<file path="config.mk">
export PLATFORM = asap7
export DESIGN_NAME = sprite_compositor_flat
export DESIGN_NICKNAME = d
export VERILOG_FILES = /design/src/rtl/sprite_compositor_if.sv /design/src/rtl/sprite_compositor.sv /design/src/flat_wrapper.sv
export SDC_FILE = /design/constraint.sdc
export NUM_CORES = 1
export LEC_CHECK = 0
export BUFFER_PORTS_ARGS = -buffer_cell BUFx2_ASAP7_75t_R
export CORE_AREA = 1 1 21.4 21.6
export CORNER = TC
export CTS_CLUSTER_DIAMETER = 15
export DETAILED_ROUTE_END_ITERATION = 10
export DIE_AREA = 0 0 22.4 22.6
export PLACE_DENSITY = 0.53
export SKIP_CTS_REPAIR_TIMING = 1
export SYNTH_ARGS = -nofsm -noshare
export SYNTH_HDL_FRONTEND = slang
export SYNTH_SLANG_ARGS = --single-unit
export TNS_END_PERCENT = 30
</file>
<file path="constraint.sdc">
# times in ps, capacitances in fF
create_clock -name vclock -period 660 [get_ports vclock]
set_clock_uncertainty 15 [all_clocks]
set_input_delay 132 -clock vclock [delete_from_list [all_inputs] [get_ports vclock]]
set_output_delay 132 -clock vclock [all_outputs]
set_load 5 [all_outputs]
</file>
<file path="src/rtl/sprite_compositor_if.sv">
// Video timing, sprite configuration, sprite ROM and composited pixel signals
// for the multi-sprite compositor, bundled into one interface.
interface sprite_compositor_if #(
  parameter int unsigned N_SPR      = 4,
  parameter int unsigned LOG_FRAMES = 2
);
  // Raster position and timing
  logic [10:0]                        hcount;
  logic [9:0]                         vcount;
  logic                               hsync;
  logic                               vsync;
  logic                               blank;

  // Sprite configuration, packed per channel
  logic [11*N_SPR-1:0]                spr_x;
  logic [10*N_SPR-1:0]                spr_y;
  logic [N_SPR-1:0]                   spr_en;
  logic [N_SPR-1:0]                   spr_anim;
  logic [9:0]                         wave_prof;

  // Synchronous sprite ROM, one port per channel
  logic [(LOG_FRAMES+10)*N_SPR-1:0]   rom_addr;
  logic [12*N_SPR-1:0]                rom_data;

  // Composited pixel stream
  logic [11:0]                        p_rgb;
  logic                               p_hsync;
  logic                               p_vsync;
  logic                               p_blank;
  logic                               frame_tick;

  modport master (
    output hcount, vcount, hsync, vsync, blank,
    output spr_x, spr_y, spr_en, spr_anim, wave_prof,
    output rom_data,
    input  rom_addr,
    input  p_rgb, p_hsync, p_vsync, p_blank, frame_tick
  );

  modport slave (
    input  hcount, vcount, hsync, vsync, blank,
    input  spr_x, spr_y, spr_en, spr_anim, wave_prof,
    input  rom_data,
    output rom_addr,
    output p_rgb, p_hsync, p_vsync, p_blank, frame_tick
  );
endinterface

</file>
<file path="src/rtl/sprite_compositor.sv">
// Multi-sprite pixel compositor: N_SPR prioritised, colour-keyed, animated
// sprites over a wave-split two-colour background, in a 2-cycle pipeline
// matched to a synchronous sprite ROM. Sprite positions are latched once per
// video frame so a frame never shows a half-updated layout.
module sprite_compositor #(
  parameter int unsigned N_SPR      = 4,
  parameter int unsigned W          = 20,
  parameter int unsigned H          = 20,
  parameter int unsigned LOG_FRAMES = 2,
  parameter int unsigned FRAME_DIV  = 8,
  parameter logic [11:0] KEY        = 12'h000,
  parameter logic [11:0] ABOVE_RGB  = 12'hFFF,
  parameter logic [11:0] BELOW_RGB  = 12'h00F
) (
  input logic                vclock,
  input logic                reset,
  sprite_compositor_if.slave bus
);

  localparam int unsigned AW   = LOG_FRAMES + 10;
  localparam int unsigned DivW = (FRAME_DIV > 1) ? $clog2(FRAME_DIV) : 1;
  localparam logic [DivW-1:0] DivLast = DivW'(FRAME_DIV - 1);

  logic                  vsync_q;
  logic                  fb;
  logic                  step;
  logic [DivW-1:0]       div_q;
  logic [LOG_FRAMES-1:0] anim_q [N_SPR];

  logic [N_SPR-1:0]      en_s;
  logic [10:0]           x_s [N_SPR];
  logic [9:0]            y_s [N_SPR];

  logic [N_SPR-1:0]      hit;
  logic [AW*N_SPR-1:0]   rom_addr_c;
  logic                  below;

  logic [N_SPR-1:0]      hit1;
  logic                  below1;
  logic                  hsync1;
  logic                  vsync1;
  logic                  blank1;

  logic [11:0]           rgb_d;
  logic [11:0]           p_rgb_q;
  logic                  p_hsync_q;
  logic                  p_vsync_q;
  logic                  p_blank_q;

  // Falling edge of vsync marks the frame boundary; gated so a boundary
  // during reset has no effect.
  assign fb   = vsync_q & ~bus.vsync & ~reset;
  assign step = fb & (div_q == DivLast);

  // Previous vsync, for frame boundary detection
  always_ff @(posedge vclock) begin
    if (reset) vsync_q <= 1'b1;
    else       vsync_q <= bus.vsync;
  end

  // Shadow copy of sprite layout, taken only at a frame boundary
  always_ff @(posedge vclock) begin
    if (reset) begin
      en_s <= '0;
      for (int i = 0; i < N_SPR; i++) begin
        x_s[i] <= '0;
        y_s[i] <= '0;
      end
    end else if (fb) begin
      en_s <= bus.spr_en;
      for (int i = 0; i < N_SPR; i++) begin
        x_s[i] <= bus.spr_x[11*i +: 11];
        y_s[i] <= bus.spr_y[10*i +: 10];
      end
    end
  end

  // Frame divider: one animation step every FRAME_DIV boundaries
  always_ff @(posedge vclock) begin
    if (reset)                  div_q <= '0;
    else if (fb && div_q == DivLast) div_q <= '0;
    else if (fb)                div_q <= div_q + 1'b1;
  end

  // Per-channel animation frame; disabled channels are pinned to frame 0
  always_ff @(posedge vclock) begin
    for (int i = 0; i < N_SPR; i++) begin
      if (reset || !bus.spr_anim[i]) anim_q[i] <= '0;
      else if (step)                 anim_q[i] <= anim_q[i] + 1'b1;
    end
  end

  assign bus.frame_tick = step;

  // Stage 0: hit test in 12 bits so edges near the limits never wrap,
  // and ROM address from the in-sprite offset
  always_comb begin
    hit        = '0;
    rom_addr_c = '0;
    for (int i = 0; i < N_SPR; i++) begin
      hit[i] = en_s[i]
             & ({1'b0, bus.hcount} >= {1'b0, x_s[i]})
             & ({1'b0, bus.hcount} <  ({1'b0, x_s[i]} + 12'(W)))
             & ({2'b0, bus.vcount} >= {2'b0, y_s[i]})
             & ({2'b0, bus.vcount} <  ({2'b0, y_s[i]} + 12'(H)));
      rom_addr_c[AW*i +: AW] = {anim_q[i],
                                5'(bus.vcount - y_s[i]),
                                5'(bus.hcount - x_s[i])};
    end
  end

  assign bus.rom_addr = rom_addr_c;
  assign below        = bus.vcount > bus.wave_prof;

  // Stage 1: hold hit mask, background side and timing while ROM reads
  always_ff @(posedge vclock) begin
    if (reset) begin
      hit1   <= '0;
      below1 <= 1'b0;
      hsync1 <= 1'b1;
      vsync1 <= 1'b1;
      blank1 <= 1'b1;
    end else begin
      hit1   <= hit;
      below1 <= below;
      hsync1 <= bus.hsync;
      vsync1 <= bus.vsync;
      blank1 <= bus.blank;
    end
  end

  // Stage 2 select: lowest opaque hitting channel wins, else background.
  // Scanning from the top down lets the lowest index overwrite last.
  always_comb begin
    rgb_d = below1 ? BELOW_RGB : ABOVE_RGB;
    for (int i = int'(N_SPR) - 1; i >= 0; i--) begin
      if (hit1[i] && (bus.rom_data[12*i +: 12] != KEY)) rgb_d = bus.rom_data[12*i +: 12];
    end
    if (blank1) rgb_d = 12'h000;
  end

  // Stage 2 output register
  always_ff @(posedge vclock) begin
    if (reset) begin
      p_rgb_q   <= 12'h000;
      p_hsync_q <= 1'b1;
      p_vsync_q <= 1'b1;
      p_blank_q <= 1'b1;
    end else begin
      p_rgb_q   <= rgb_d;
      p_hsync_q <= hsync1;
      p_vsync_q <= vsync1;
      p_blank_q <= blank1;
    end
  end

  assign bus.p_rgb   = p_rgb_q;
  assign bus.p_hsync = p_hsync_q;
  assign bus.p_vsync = p_vsync_q;
  assign bus.p_blank = p_blank_q;

endmodule

</file>
<file path="src/flat_wrapper.sv">
// flat-port wrapper written by rule: the top's interface ports become plain ports
module sprite_compositor_flat 
#(
  parameter int unsigned N_SPR      = 4,
  parameter int unsigned W          = 20,
  parameter int unsigned H          = 20,
  parameter int unsigned LOG_FRAMES = 2,
  parameter int unsigned FRAME_DIV  = 8,
  parameter logic [11:0] KEY        = 12'h000,
  parameter logic [11:0] ABOVE_RGB  = 12'hFFF,
  parameter logic [11:0] BELOW_RGB  = 12'h00F
)
  (vclock, reset, bus_hcount, bus_vcount, bus_hsync, bus_vsync, bus_blank, bus_spr_x, bus_spr_y, bus_spr_en, bus_spr_anim, bus_wave_prof, bus_rom_data, bus_rom_addr, bus_p_rgb, bus_p_hsync, bus_p_vsync, bus_p_blank, bus_frame_tick);
  sprite_compositor_if #(.N_SPR(N_SPR), .LOG_FRAMES(LOG_FRAMES)) bus_i ();
  input logic vclock;
  input logic reset;
  input wire logic [$bits(bus_i.hcount)-1:0] bus_hcount;
  input wire logic [$bits(bus_i.vcount)-1:0] bus_vcount;
  input wire logic [$bits(bus_i.hsync)-1:0] bus_hsync;
  input wire logic [$bits(bus_i.vsync)-1:0] bus_vsync;
  input wire logic [$bits(bus_i.blank)-1:0] bus_blank;
  input wire logic [$bits(bus_i.spr_x)-1:0] bus_spr_x;
  input wire logic [$bits(bus_i.spr_y)-1:0] bus_spr_y;
  input wire logic [$bits(bus_i.spr_en)-1:0] bus_spr_en;
  input wire logic [$bits(bus_i.spr_anim)-1:0] bus_spr_anim;
  input wire logic [$bits(bus_i.wave_prof)-1:0] bus_wave_prof;
  input wire logic [$bits(bus_i.rom_data)-1:0] bus_rom_data;
  output wire logic [$bits(bus_i.rom_addr)-1:0] bus_rom_addr;
  output wire logic [$bits(bus_i.p_rgb)-1:0] bus_p_rgb;
  output wire logic [$bits(bus_i.p_hsync)-1:0] bus_p_hsync;
  output wire logic [$bits(bus_i.p_vsync)-1:0] bus_p_vsync;
  output wire logic [$bits(bus_i.p_blank)-1:0] bus_p_blank;
  output wire logic [$bits(bus_i.frame_tick)-1:0] bus_frame_tick;
  assign bus_i.hcount = bus_hcount;
  assign bus_i.vcount = bus_vcount;
  assign bus_i.hsync = bus_hsync;
  assign bus_i.vsync = bus_vsync;
  assign bus_i.blank = bus_blank;
  assign bus_i.spr_x = bus_spr_x;
  assign bus_i.spr_y = bus_spr_y;
  assign bus_i.spr_en = bus_spr_en;
  assign bus_i.spr_anim = bus_spr_anim;
  assign bus_i.wave_prof = bus_wave_prof;
  assign bus_i.rom_data = bus_rom_data;
  assign bus_rom_addr = bus_i.rom_addr;
  assign bus_p_rgb = bus_i.p_rgb;
  assign bus_p_hsync = bus_i.p_hsync;
  assign bus_p_vsync = bus_i.p_vsync;
  assign bus_p_blank = bus_i.p_blank;
  assign bus_frame_tick = bus_i.frame_tick;
  sprite_compositor #(.N_SPR(N_SPR), .W(W), .H(H), .LOG_FRAMES(LOG_FRAMES), .FRAME_DIV(FRAME_DIV), .KEY(KEY), .ABOVE_RGB(ABOVE_RGB), .BELOW_RGB(BELOW_RGB)) u_core (.vclock(vclock), .reset(reset), .bus(bus_i));
endmodule
</file>
<file path="asap7_excerpts/config.mk">
# Some lines of asap7/config.mk
# The design's config.mk overrides what is set with ?=.
export DONT_USE_CELLS          = *x1p*_ASAP7* *xp*_ASAP7*
export DONT_USE_CELLS          += SDF* ICG*
export PLACE_DENSITY ?= 0.60
export MIN_ROUTING_LAYER       ?= M2
export MIN_CLK_ROUTING_LAYER   ?= M4
export MAX_ROUTING_LAYER       ?= M7
</file>
<file path="asap7_excerpts/tech.lef">
# Some lines of asap7/lef/asap7_tech_1x_201209.lef
LAYER M1
  TYPE ROUTING ;
  DIRECTION VERTICAL ;
  PITCH 0.036 ;
  WIDTH 0.018 ;
END M1
LAYER M2
  TYPE ROUTING ;
  DIRECTION HORIZONTAL ;
  WIDTH 0.018 ;
  PITCH 0.045 0.036 ;
END M2
LAYER M3
  TYPE ROUTING ;
  DIRECTION VERTICAL ;
  PITCH 0.036 ;
  WIDTH 0.018 ;
END M3
LAYER M4
  TYPE ROUTING ;
  DIRECTION HORIZONTAL ;
  PITCH 0.048 ;
  WIDTH 0.024 ;
END M4
LAYER M5
  TYPE ROUTING ;
  DIRECTION VERTICAL ;
  PITCH 0.048 ;
  WIDTH 0.024 ;
END M5
LAYER M6
  TYPE ROUTING ;
  DIRECTION HORIZONTAL ;
  PITCH 0.064 ;
  WIDTH 0.032 ;
END M6
LAYER M7
  TYPE ROUTING ;
  DIRECTION VERTICAL ;
  PITCH 0.064 ;
  WIDTH 0.032 ;
  TYPE ROUTING ;
  DIRECTION VERTICAL ;
END M7
# Some lines of asap7/lef/asap7sc7p5t_28_R_1x_220121a.lef
SITE asap7sc7p5t
  CLASS CORE ;
  SIZE 0.054 BY 0.270 ;
END asap7sc7p5t
</file>
<file path="asap7_excerpts/setRC.tcl">
# Some lines of asap7/setRC.tcl
# Resistance in kohm and capacitance in fF, per um of wire. Final timing uses extracted values instead.
set_layer_rc -layer M2 -resistance 4.62311E-02 -capacitance 1.84542E-01
set_layer_rc -layer M3 -resistance 3.63251E-02 -capacitance 1.53955E-01
set_layer_rc -layer M4 -resistance 2.03083E-02 -capacitance 1.89434E-01
set_layer_rc -layer M5 -resistance 1.93005E-02 -capacitance 1.71593E-01
set_layer_rc -layer M6 -resistance 1.18619E-02 -capacitance 1.76146E-01
set_layer_rc -layer M7 -resistance 1.25311E-02 -capacitance 1.47030E-01
set_wire_rc -signal -resistance 3.23151E-02 -capacitance 1.73323E-01
set_wire_rc -clock -resistance 5.13971E-02 -capacitance 1.44549E-01
</file>
<file path="asap7_excerpts/cells.lib">
/* An excerpt, not the whole library; the values are those that the flow read. It holds, for a
   selection of cell families, the type with the most total area after synthesis of the first run.
   It also covers part of the worst setup path after layout of the first run. Some of that path's
   arcs have their delay table, in full. Of an arc's conditions, only those that set its delay on
   the path are kept. Units and nominal conditions, the same in each file, are given once.
   Everything else is left out. */
/* asap7/lib/NLDM/asap7sc7p5t_AO_RVT_TT_nldm_211120.lib.gz */
library (asap7sc7p5t_AO_RVT_TT_nldm_211120) {
  delay_model : table_lookup;
  capacitive_load_unit (1,ff);
  leakage_power_unit : "1pW";
  time_unit : "1ps";
  voltage_unit : "1V";
  nom_temperature : 25;
  nom_voltage : 0.7;
  operating_conditions (PVT_0P7V_25C) {
    process : 1;
    temperature : 25;
    voltage : 0.7;
  }
  cell (AO22x1_ASAP7_75t_R) {
    area : 0.13122;
    leakage_power () {
      value : 109.675;
    }
    pin (Y) {
      direction : output;
      function : "(A1 * A2) + (B1 * B2)";
      max_capacitance : 46.08;
    }
    pin (A1) {
      direction : input;
      capacitance : 0.373286;
    }
    pin (A2) {
      direction : input;
      capacitance : 0.408576;
    }
    pin (B1) {
      direction : input;
      capacitance : 0.396932;
    }
    pin (B2) {
      direction : input;
      capacitance : 0.423442;
    }
  }
}
/* asap7/lib/NLDM/asap7sc7p5t_SEQ_RVT_TT_nldm_220123.lib */
library (asap7sc7p5t_SEQ_RVT_TT_nldm_220123) {
  cell (DFFHQNx1_ASAP7_75t_R) {
    area : 0.2916;
    leakage_power () {
      value : 229.737;
    }
    pin (QN) {
      direction : output;
      function : "IQN";
      max_capacitance : 46.08;
    }
    pin (CLK) {
      direction : input;
      capacitance : 0.474736;
    }
    pin (D) {
      direction : input;
      capacitance : 0.558822;
    }
    ff (IQN,IQNN) {
      clocked_on : "CLK";
      next_state : "!D";
    }
  }
}
/* asap7/lib/NLDM/asap7sc7p5t_SIMPLE_RVT_TT_nldm_211120.lib.gz */
library (asap7sc7p5t_SIMPLE_RVT_TT_nldm_211120) {
  lu_table_template (delay_template_7x7_x1) {
    variable_1 : input_net_transition;
    variable_2 : total_output_net_capacitance;
  }
  cell (FAx1_ASAP7_75t_R) {
    area : 0.20412;
    pin (CON) {
      direction : output;
      function : "(!A * !B) + (!A * !CI) + (!B * !CI)";
      max_capacitance : 46.08;
      timing () {
        related_pin : "B";
        timing_sense : negative_unate;
        timing_type : combinational;
        when : "(!A * CI)";
        cell_rise (delay_template_7x7_x1) {
          index_1 ("5, 10, 20, 40, 80, 160, 320");
          index_2 ("0.72, 1.44, 2.88, 5.76, 11.52, 23.04, 46.08");
          values ( \
            "20.7294, 26.5292, 37.8687, 60.2859, 104.902, 193.974, 371.953", \
            "22.0323, 27.8644, 39.2851, 61.7625, 106.419, 195.523, 373.518", \
            "25.1712, 31.0582, 42.4856, 65.0766, 109.92, 198.8, 376.758", \
            "31.3969, 37.3889, 48.8179, 71.462, 115.987, 204.983, 383.017", \
            "40.8673, 48.7859, 62.1696, 84.9943, 129.449, 218.753, 396.811", \
            "53.9354, 64.2032, 82.0379, 110.416, 156.685, 245.6, 424.186", \
            "71.8345, 85.1595, 108.977, 146.849, 206.758, 299.772, 477.498" \
          );
        }
      }
    }
    pin (SN) {
      direction : output;
      function : "(A * B * !CI) + (A * !B * CI) + (!A * B * CI) + (!A * !B * !CI)";
      max_capacitance : 46.08;
    }
    pin (A) {
      direction : input;
      capacitance : 1.82696;
    }
    pin (B) {
      direction : input;
      capacitance : 1.99671;
    }
    pin (CI) {
      direction : input;
      capacitance : 1.49446;
    }
  }
  cell (XNOR2x2_ASAP7_75t_R) {
    area : 0.16038;
    leakage_power () {
      value : 236.537;
    }
    pin (Y) {
      direction : output;
      function : "(A * B) + (!A * !B)";
      max_capacitance : 92.16;
      timing () {
        related_pin : "B";
        timing_sense : negative_unate;
        timing_type : combinational;
        when : "!A";
        cell_fall (delay_template_7x7_x1) {
          index_1 ("5, 10, 20, 40, 80, 160, 320");
          index_2 ("1.44, 2.88, 5.76, 11.52, 23.04, 46.08, 92.16");
          values ( \
            "34.1295, 37.7838, 43.7251, 54.0229, 73.1925, 110.789, 185.707", \
            "35.6131, 39.2336, 45.1802, 55.4651, 74.6497, 112.252, 187.178", \
            "38.2382, 41.883, 47.8217, 58.1077, 77.2829, 114.908, 189.825", \
            "42.1618, 45.8018, 51.7357, 62.0223, 81.1895, 118.785, 193.701", \
            "47.7911, 51.4048, 57.3205, 67.564, 86.7248, 124.338, 199.27", \
            "55.7011, 59.3283, 65.2642, 75.5284, 94.6766, 132.29, 207.137", \
            "66.5066, 70.1011, 76.0546, 86.3914, 105.582, 143.169, 218.006" \
          );
        }
      }
    }
    pin (A) {
      direction : input;
      capacitance : 0.972655;
    }
    pin (B) {
      direction : input;
      capacitance : 0.940348;
    }
  }
}
</file>
---- Use of the excerpt's cells after synthesis of the first run ----
cells by type
  library cell                   count  area (µm²)
  DFFHQNx1                       122    35.575
  AO22x1                         102    13.384
  XNOR2x2                        62     9.944
  FAx1                           20     4.082
  types not in the excerpt (36)  784    72.215
  total                          1,090  135.200

---- Worst setup path after layout of the first run, arc by arc ----
Loads are pin plus wire capacitance. Wire resistance can move a delay away from a plain table lookup.
start of the path
  kind .................................... input to output
  arrival at the input port ............... 132.0 ps
arc by arc
  library cell  arc       edge in and out  input wire delay (ps)  slew at the input (ps)  output load (fF)  cell delay (ps)  output arrival (ps)
  BUFx2         A -> Y    fall -> fall     0.0                    0.1                     6.25              25.6             157.6
  OR2x2         B -> Y    fall -> fall     0.9                    26.7                    2.11              30.9             189.4
  FAx1          B -> CON  fall -> rise     0.2                    14.1                    1.81              32.1             221.6
  INVx1         A -> Y    rise -> fall     0.2                    53.0                    3.02              27.9             249.7
  FAx1          B -> CON  fall -> rise     0.2                    32.4                    1.98              39.3             289.1
  XNOR2x2       B -> Y    rise -> fall     0.1                    63.1                    0.88              44.0             333.2
  XNOR2x2       B -> Y    fall -> rise     0.1                    11.9                    0.85              29.0             362.2
  BUFx2         A -> Y    rise -> rise     0.1                    10.5                    5.15              27.0             389.3
at the end point
  arrival time ............................ 389.8 ps
  required time ........................... 513.0 ps
  setup slack ............................. 123.2 ps

==> out/metrics.yaml, run 1 <==
status:
  status: "finished clean"
finish:
  regArea_um2: 35.6
  final_common_cell: "BUFx2"
  final_cell_mix: "BUFx2, INVx1, DFFHQNx1"
  stdcell_count: 1440
  final_nets: 1471
  drive_above_1_share_pct: 45.9
  area_delta_synth_final_pct: 16.8
  multi_input_area_um2: 86.6
  diodes: 0
  fillers: 2090
synth:
  synth.distinct_cells: 40
  async_flop_share_pct: 0
  avgSynthCellArea_um2: 0.124
  ys_seq_area_share_pct: 26.3
  synth.area.top_cells: "DFFHQNx1, AO22x1, XNOR2x2"
  synth_top_area_cell: "DFFHQNx1"
  ys_ff_latch: 122
  synth_area_um2: 135
  ys.flop_type: "DFFHQNx1"
  syn-num-nets: 1286
  synth_top_area_share_pct: 26.3
  yosysWarnings: 1
  synthCells: 1090
setup_path:
  crit_start: "bus_hcount[0]"
  worst_ep_arrival_time_ps: 390
  cp-endpoint: "bus_rom_addr[39]"
  r2r_setup_slack_ps: 225
  reg2reg_to: "u_core.hit1[3]"
  crit_path_end_kind: "output port"
  ff2ff_path_depth: 12
  crit_required_ps: 513
  critPathLaunchType: "input port"
  r2r_start: "u_core.x_s[3][0]"
  path_class: "in2out"
  crit_path_max_fanout: 8
sta:
  drv_slew: 0
  rsz0062_at_grt: "false"
  hold_violations: 0
  finalSetupTns_ps: 0
  fin_crit_sh_pct: 81.3
  finalSetupViolations: 0
  slew_headroom_pct: 35.2
  tightest_slew_ps: 207
  clock.fmax_ghz: 1.86
  post-route-min-period_ps: 537
global_route:
  grt_max_degree: 90
  first_global_vias: 9954
  m2_usage_pct: 18.7
  grtUsagem3_pct: 15.5
  grt-busiest-layer: "M2"
  m4_usage_pct: 4.53
  grt_overflow: 0
  grt_usage_pct: 8.37
  grt_pass1_wl_mm: 5.29
power_and_ir_drop:
  leakage_nw: 131
  power_density_nw_per_um2: 4620
  irDropWorstVdd_v: 0.00155
routing:
  drt_iter0_drc: 296
  antenna_left: 0
  drc_errors: 0
  vias: 10600
  routed_via_density: 7.39
  wl_per_cell_um: 2.42
  routed_wl_mm: 3.48
  first_pass_iters: 4
cts:
  cts_buffers: 17
  clock_latency_ps: 90
  cts.htree.levels: 4
  cts_tree: "done"
  clk_pin_slew_worst_paths_ps: 15
  cts.sinks: 122
  clock_path_buffers: 2
  clock-root-buffer: "BUFx4"
placement:
  port-buffer-count: 239
  gp_congestion: 0.563
  place_inst: 1408
  hpwl_mm: 2.64
die:
  pin_count: 240
  start_util_pct: 32.4
  die-area_um2: 506
  fp.dieW_um: 22.4
  core.rowCount: 76
  fp.coreArea_um2: 418
  die_h_um: 22.6
worst_hold_path:
  hold_path_class: "reg2reg"
job:
  maxCapViolations: 0
power by group:
| group | switching (mW) | internal, mW | leakage [nW] |
|---|---|---|---|
| Clock | 0.107 | 0.176 | 8.98 |
| Sequential | 0.0170 | 0.233 | 27.3 |
| Combinational | 0.0942 | 0.102 | 95.0 |
worst min-delay path by stage:
stage / start / endpoint / slack (ps) / depth (start not counted)
floorplan: u_core.hsync1 / u_core.bus.p_hsync / 31 / 1
global placement: u_core.hsync1 / u_core.bus.p_hsync / 31 / 1
detailed placement: u_core.hsync1 / u_core.bus.p_hsync / 32 / 1
CTS: u_core.hsync1 / u_core.bus.p_hsync / 28 / 1
global route: u_core.hsync1 / u_core.bus.p_hsync / 29 / 1
finish: u_core.hsync1 / u_core.bus.p_hsync / 27 / 1
flip-flops by register name (all words and copies together), names as in the netlist:
signal and flops:
u_core.en_s 4, u_core.below1 1, u_core.anim_q 8, u_core.blank1 1
u_core.y_s 40, u_core.bus.p_rgb 12, u_core.bus.p_hsync 1, u_core.hsync1 1
u_core.bus.p_vsync 1, u_core.hit1 4, u_core.vsync_q 1, u_core.x_s 44
u_core.div_q 3, u_core.bus.p_blank 1
synth_stat cells (all sizes together), types with 9 or more instances:
library cell	number
OA211	45
MAJ	52
BUF	76
AO21	69
OAI21	17
AND4	9
OA21	39
AO32	10
NAND2	27
DFFHQN	122
OR3	46
AND2	44
INV	167
OR2	21
FA	20
OR4	12
AO22	102
XOR2	22
NOR2	21
XNOR2	62
AND3	21
OA22	21
AO221	21
layout make-up:
type	count	area share (%)
multi-input cells	725	54.9
flip-flops and latches	122	22.5
repair buffers	242	11.2
inverters	167	4.63
clock buffers	24	3.37
well taps	152	2.81
clock inverters	8	0.609
critical path, stage by stage:
cell     delay [ps]
BUFx2            26
OR2x2            31
FAx1             32
INVx1            28
FAx1             39
XNOR2x2          44
XNOR2x2          29
BUFx2            27
metrics by stage:
step	util [%]	worst slack [ps]	total power, mW	area (µm²)	hold WS [ps]
final	37.8	123	0.729	158	27.4
after global routing	37.8	103	0.755	158	29.2
after CTS	37.8	118	0.736	158	27.8
after detailed placement	36.3	114	0.454	152	31.8
after global placement	36.3	117	0.454	152	31.1
after floorplan	-	146	0.409	135	30.7
routing by layer:
metal  routed length (µm)  up-vias
M1                      -     4187
M2                   1440     5798
M3                   1570      544
M4                    368      117
M5                    105        2
M6                      0        0
M7                      0        -
kinds of logic (layout without fill, tap and decap cells):
logic type	after synthesis	after routing	synth area share [%]
buffers and inverters	243	441	9.61
flip-flops	122	122	26.3
adder cells (fa/ha/maj)	72	72	8.09
XOR/XNOR	84	84	9.96
AND/OR/NAND/NOR	212	212	14.3
AO/OA/AOI/OAI	357	357	31.7
(Power assumes the default switching activity.)
==> run 2, diff against run 1 <==
ABC_AREA = 1   (was default)
CORE_AREA = 1 1 22.5 22.7   (was 1 1 21.4 21.6)
DIE_AREA = 0 0 23.5 23.7   (was 0 0 22.4 22.6)
clock period = 520 ps   (was 660 ps; I/O delays follow)
==> run 2 against run 1 <==
Worst hold slack got worse by 1.5 ps. Register-to-register slack got worse by 78 ps. Die area rose by 10%. Routed wire length increased by 3.7%. Critical endpoint unchanged.
==> out/metrics.yaml, run 2 <==
setup_path:
  r2r_start: "u_core.y_s[1][0]"
  critPathLaunchType: "input port"
  worst_ep_arrival_time_ps: 369
  crit_path_max_fanout: 5
  crit_start: "bus_hcount[0]"
  r2r_setup_slack_ps: 147
  crit_path_end_kind: "output port"
  crit_required_ps: 401
  path_class: "in2out"
placement:
  hpwl_mm: 2.96
  port-buffer-count: 239
  place_inst: 1637
  dpl_cell_area_um2: 168
  gp_congestion: 0.555
synth:
  syn-num-nets: 1484
  synth.area.top_cells: "DFFHQNx1, AO22x1, NAND2x1"
  ys_ff_latch: 122
  async_flop_share_pct: 0
  yosysWarnings: 1
  synth.distinct_cells: 39
  synthCells: 1288
  synth_area_um2: 150
  synth_most_common_cell: "INVx1"
  synth_top_area_cell: "DFFHQNx1"
  ys_seq_area_share_pct: 23.7
  synth_top_area_share_pct: 23.7
  avgSynthCellArea_um2: 0.116
  ys.flop_type: "DFFHQNx1"
  synth_commonest_cells: "INVx1, NAND2x1, NOR2x1"
power_and_ir_drop:
  p_sw_mw: 0.325
  pwr-share-clk_pct: 43.2
  combPwrFrac_pct: 26.5
  irDropWorstVdd_v: 0.00301
  power_switching_share_pct: 31.2
  leakage_nw: 141
  p_total_mw: 1.04
  seqPwrFrac_pct: 30.3
  p_int_mw: 0.716
  power_density_nw_per_um2: 5910
global_route:
  grt_pass1_wl_mm: 5.55
  grt_max_degree: 89
  grt_overflow: 0
  grt_usage_pct: 7.99
  first_global_vias: 10800
finish:
  top_register: "u_core.x_s"
  area_delta_synth_final_pct: 17.4
  final_cell_mix: "BUFx2, INVx1, NAND2x1"
  stdcell_count: 1669
  final_nets: 1692
  drive_above_1_share_pct: 30.9
  diodes: 0
  largest_reg_flops: 44
  final_common_cell: "BUFx2"
  postLayoutCellArea_um2: 176
sta:
  hold_violations: 0
  rsz0062_at_grt: "false"
  slew_headroom_pct: 62.3
  clock.fmax_ghz: 2.05
  fin_crit_sh_pct: 93.8
  drv_slew: 0
  timing.hold.ws_ps: 25.9
  finalSetupViolations: 0
  tightest_slew_ps: 121
  post-route-min-period_ps: 488
  finalSetupTns_ps: 0
die:
  pin_count: 240
  fp.coreArea_um2: 463
  fp.dieW_um: 23.5
  die-area_um2: 557
  die_h_um: 23.7
  core.rowCount: 80
  start_util_pct: 32.4
routing:
  routed_via_density: 6.70
  routed_wl_mm: 3.61
  vias: 11200
  wl_per_cell_um: 2.16
  drt_iter0_drc: 140
  drc_errors: 0
  first_pass_iters: 4
  antenna_left: 0
cts:
  cts.sinks: 122
  cts_tree: "done"
  cts_buffers: 17
  clock_path_buffers: 2
  clk_pin_slew_worst_paths_ps: 13
  clock_latency_ps: 83
  cts.htree.levels: 4
  clock-root-buffer: "BUFx8"
status:
  status: "finished clean"
job:
  maxCapViolations: 0
worst_hold_path:
  hold_path_class: "in2reg"
  worstHoldStart: "bus_spr_y[2]"
## run 2: cell count changes in the layout (fill, tap and decap cells not counted), moves of 42 or more
cell	previous run	this run
AOI21x1	7	96
INVx1	167	223
NAND2x1	27	140
NOR2x1	21	126
OA211x2	45	2
OAI21x1	17	59
## run 2: logic make-up (layout without fill, tap and decap cells)
| logic type | Yosys count | count (layout) | synth area share, % |
|---|---|---|---|
| compound gates | 364 | 364 | 28.4 |
| xor+xnor | 85 | 85 | 9.09 |
| fa+ha+maj | 41 | 41 | 4.56 |
| buf+inv | 286 | 507 | 9.82 |
| flops | 122 | 122 | 23.7 |
| simple gates | 390 | 390 | 24.4 |
## run 2: area by class of cell
type	instances	area [µm²]
Inverter	229	10.2
Clock inverter	9	0.831
Tap cell	160	4.67
Sequential cell	122	35.6
Clock buffer	23	7.00
Fill cell	2318	287
Multi-Input combinational cell	880	99.6
Timing Repair Buffer	246	18.2
## run 2: power by group through the flow
stage               clock, mW  sequential (mW)  combinational (mW)
floorplan                   0            0.318               0.222
global route            0.468            0.317               0.291
CTS                     0.456            0.316               0.279
detailed placement          0            0.323               0.278
global placement            0            0.323               0.277
finish                  0.449            0.316               0.276
## run 2: worst max-delay path, stage by stage
cell and delay, ps:
BUFx2 23, INVx1 28, NAND2x1 20, FAx1 45
INVx1 28, FAx1 40, AO21x1 30, OA21x2 23
BUFx2 27
## run 2: path summary, 6_finish.rpt
path | end | depth (start not counted)
hold reg to reg | u_core.bus.p_hsync | 1
setup reg to reg | u_core.hit1[1] | 13
setup / recovery | bus_rom_addr[39] | 9
hold / removal | u_core.y_s[0][2] | 2
## run 2: per-stage QoR
stage	setup slack [ps]	util (%)
5_1_grt	20.8	38.0
6_report	32.1	38.0
4_1_cts	30.5	38.0
3_3_place_gp	38.1	36.3
2_1_floorplan	72.4	-
3_5_place_dp	31.1	36.3
## run 2: layer usage
layer	wire length, µm	GRT usage (%)	vias to the layer above	share of wire (%)
M1	-	-	4574	-
M2	1430	17.1	5955	40
M3	1630	14.8	484	45
M4	310	3.61	176	8.6
M5	240	3.89	0	6.7
M6	0	0	0	0
M7	0	0	-	0
==> run 3, diff against run 2 <==
CTS_BUF_LIST = BUFx8_ASAP7_75t_R   (was default)
==> run 3 against run 2 <==
Cell count unchanged. Total power down 19%. Register-to-register slack better by 3 ps. Fmax about the same. Die area unchanged. Count of clock-buffer cells in the layout down 6. Setup slack worse by 0.19 ps. Sequential power about the same. Global-route usage about the same. Utilization down 0.78 points.
==> out/metrics.yaml, run 3 (synthesis results as in run 2) <==
status:
  status: "finished clean"
die:
  pin_count: 240
  fp.coreArea_um2: 463
  die_h_um: 23.7
  start_util_pct: 32.4
  fp.dieW_um: 23.5
  core.rowCount: 80
  die-area_um2: 557
finish:
  postLayoutCellArea_um2: 172
  final_cell_mix: "BUFx2, INVx1, NAND2x1"
  area_delta_synth_final_pct: 15.0
  fillers: 2335
  final_nets: 1692
  largest_reg_flops: 44
  drive_above_1_share_pct: 30.9
  top_register: "u_core.x_s"
  final_common_cell: "BUFx2"
  diodes: 0
cts:
  clk_pin_slew_worst_paths_ps: 16
  cts.sinks: 122
  clock_latency_ps: 71
  cts_tree: "done"
  clock_path_buffers: 2
  cts_buffers: 17
  cts.htree.levels: 4
  clock-root-buffer: "BUFx8"
job:
  maxCapViolations: 0
sta:
  rsz0062_at_grt: "false"
  clock.fmax_ghz: 2.05
  post-route-min-period_ps: 488
  fin_crit_sh_pct: 93.9
  tightest_slew_ps: 121
  slew_headroom_pct: 62.1
  hold_violations: 0
  finalSetupTns_ps: 0
  drv_slew: 0
  finalSetupViolations: 0
setup_path:
  crit_path_max_fanout: 5
  path_delay_family: "buffers and inverters"
  worst_ep_arrival_time_ps: 369
  critPathLaunchType: "input port"
  crit_required_ps: 401
  crit_cells: 9
  path_class: "in2out"
  path_cells: "BUFx2 > INVx1 > NAND2x1 > FAx1 > INVx1 > FAx1 > AO21x1 > OA21x2 > BUFx2"
  worst-path-buf-inv: 4
  cpPeakStageDelay_ps: 45
  cp_slowest_cell: "FAx1"
  crit_path_end_kind: "output port"
  ff2ff_path_depth: 13
routing:
  drt_iter0_drc: 143
  routed_wl_mm: 3.60
  wl_per_cell_um: 2.16
  antenna_left: 0
  first_pass_iters: 4
  vias: 11200
  drc_errors: 0
  routed_via_density: 6.69
placement:
  dpl_cell_area_um2: 168
  hpwl_mm: 2.96
  port-buffer-count: 239
  gp_congestion: 0.555
global_route:
  grt_overflow: 0
  grt_pass1_wl_mm: 5.54
  grt_usage_pct: 7.96
  first_global_vias: 10700
  grt_max_degree: 89
power_and_ir_drop:
  leakage_nw: 135
  p_total_mw: 0.842
  power_density_nw_per_um2: 4890
  irDropWorstVdd_v: 0.00198
worst_hold_path:
  min_path_cells: 1
  hold_path_class: "reg2reg"
[run 3: changes by cell type in the layout (fill, tap and decap cells not counted)]
cell     change
BUFx10       -4
BUFx16f     -16
BUFx24       -2
BUFx8       +16
INVx2        +4
INVx4        +2
[run 3: through the flow]
step / utilization [%] / setup WS (ps) / hold slack (ps) / cells
finish: 37.2 / 31.9 / 28.2 / 1669
CTS: 37.2 / 30.6 / 29.3 / 1669
global route: 37.2 / 22.7 / 30.7 / 1669
global placement: 36.3 / 38.1 / 30.9 / 1637
floorplan: - / 72.4 / 30.7 / 1288
detailed placement: 36.3 / 31.1 / 31.0 / 1637
[run 3: routing by layer]
layer / wire (µm) / vias to the layer above / GRT usage, %
M1: - / 4574 / -
M2: 1420 / 5929 / 17.1
M3: 1630 / 484 / 14.8
M4: 318 / 178 / 3.71
M5: 233 / 0 / 3.66
M6: 0 / 0 / 0
M7: 0 / - / 0
[run 3: path summary, 6_finish.rpt]
check,end,slack [ps],from
max,bus_rom_addr[39],32,bus_hcount[0]
min,u_core.bus.p_hsync,28,u_core.hsync1
max reg2reg,u_core.hit1[1],150,u_core.y_s[1][0]
min reg2reg,u_core.bus.p_hsync,28,u_core.hsync1
[run 3: layout make-up]
cell class | instances | area [µm²] | share of cell area, %
clock buffers | 17 | 2.97 | 1.73
well taps | 160 | 4.67 | 2.71
flip-flops and latches | 122 | 35.6 | 20.6
clock inverters | 15 | 1.24 | 0.719
multi-input cells | 880 | 99.6 | 57.8
repair buffers | 246 | 18.2 | 10.5
inverters | 229 | 10.2 | 5.90
[run 3: power by group]
group	internal (mW)	switching (mW)	total, mW
Combinational	0.122	0.154	0.276
Sequential	0.296	0.0181	0.314
Clock	0.123	0.130	0.253
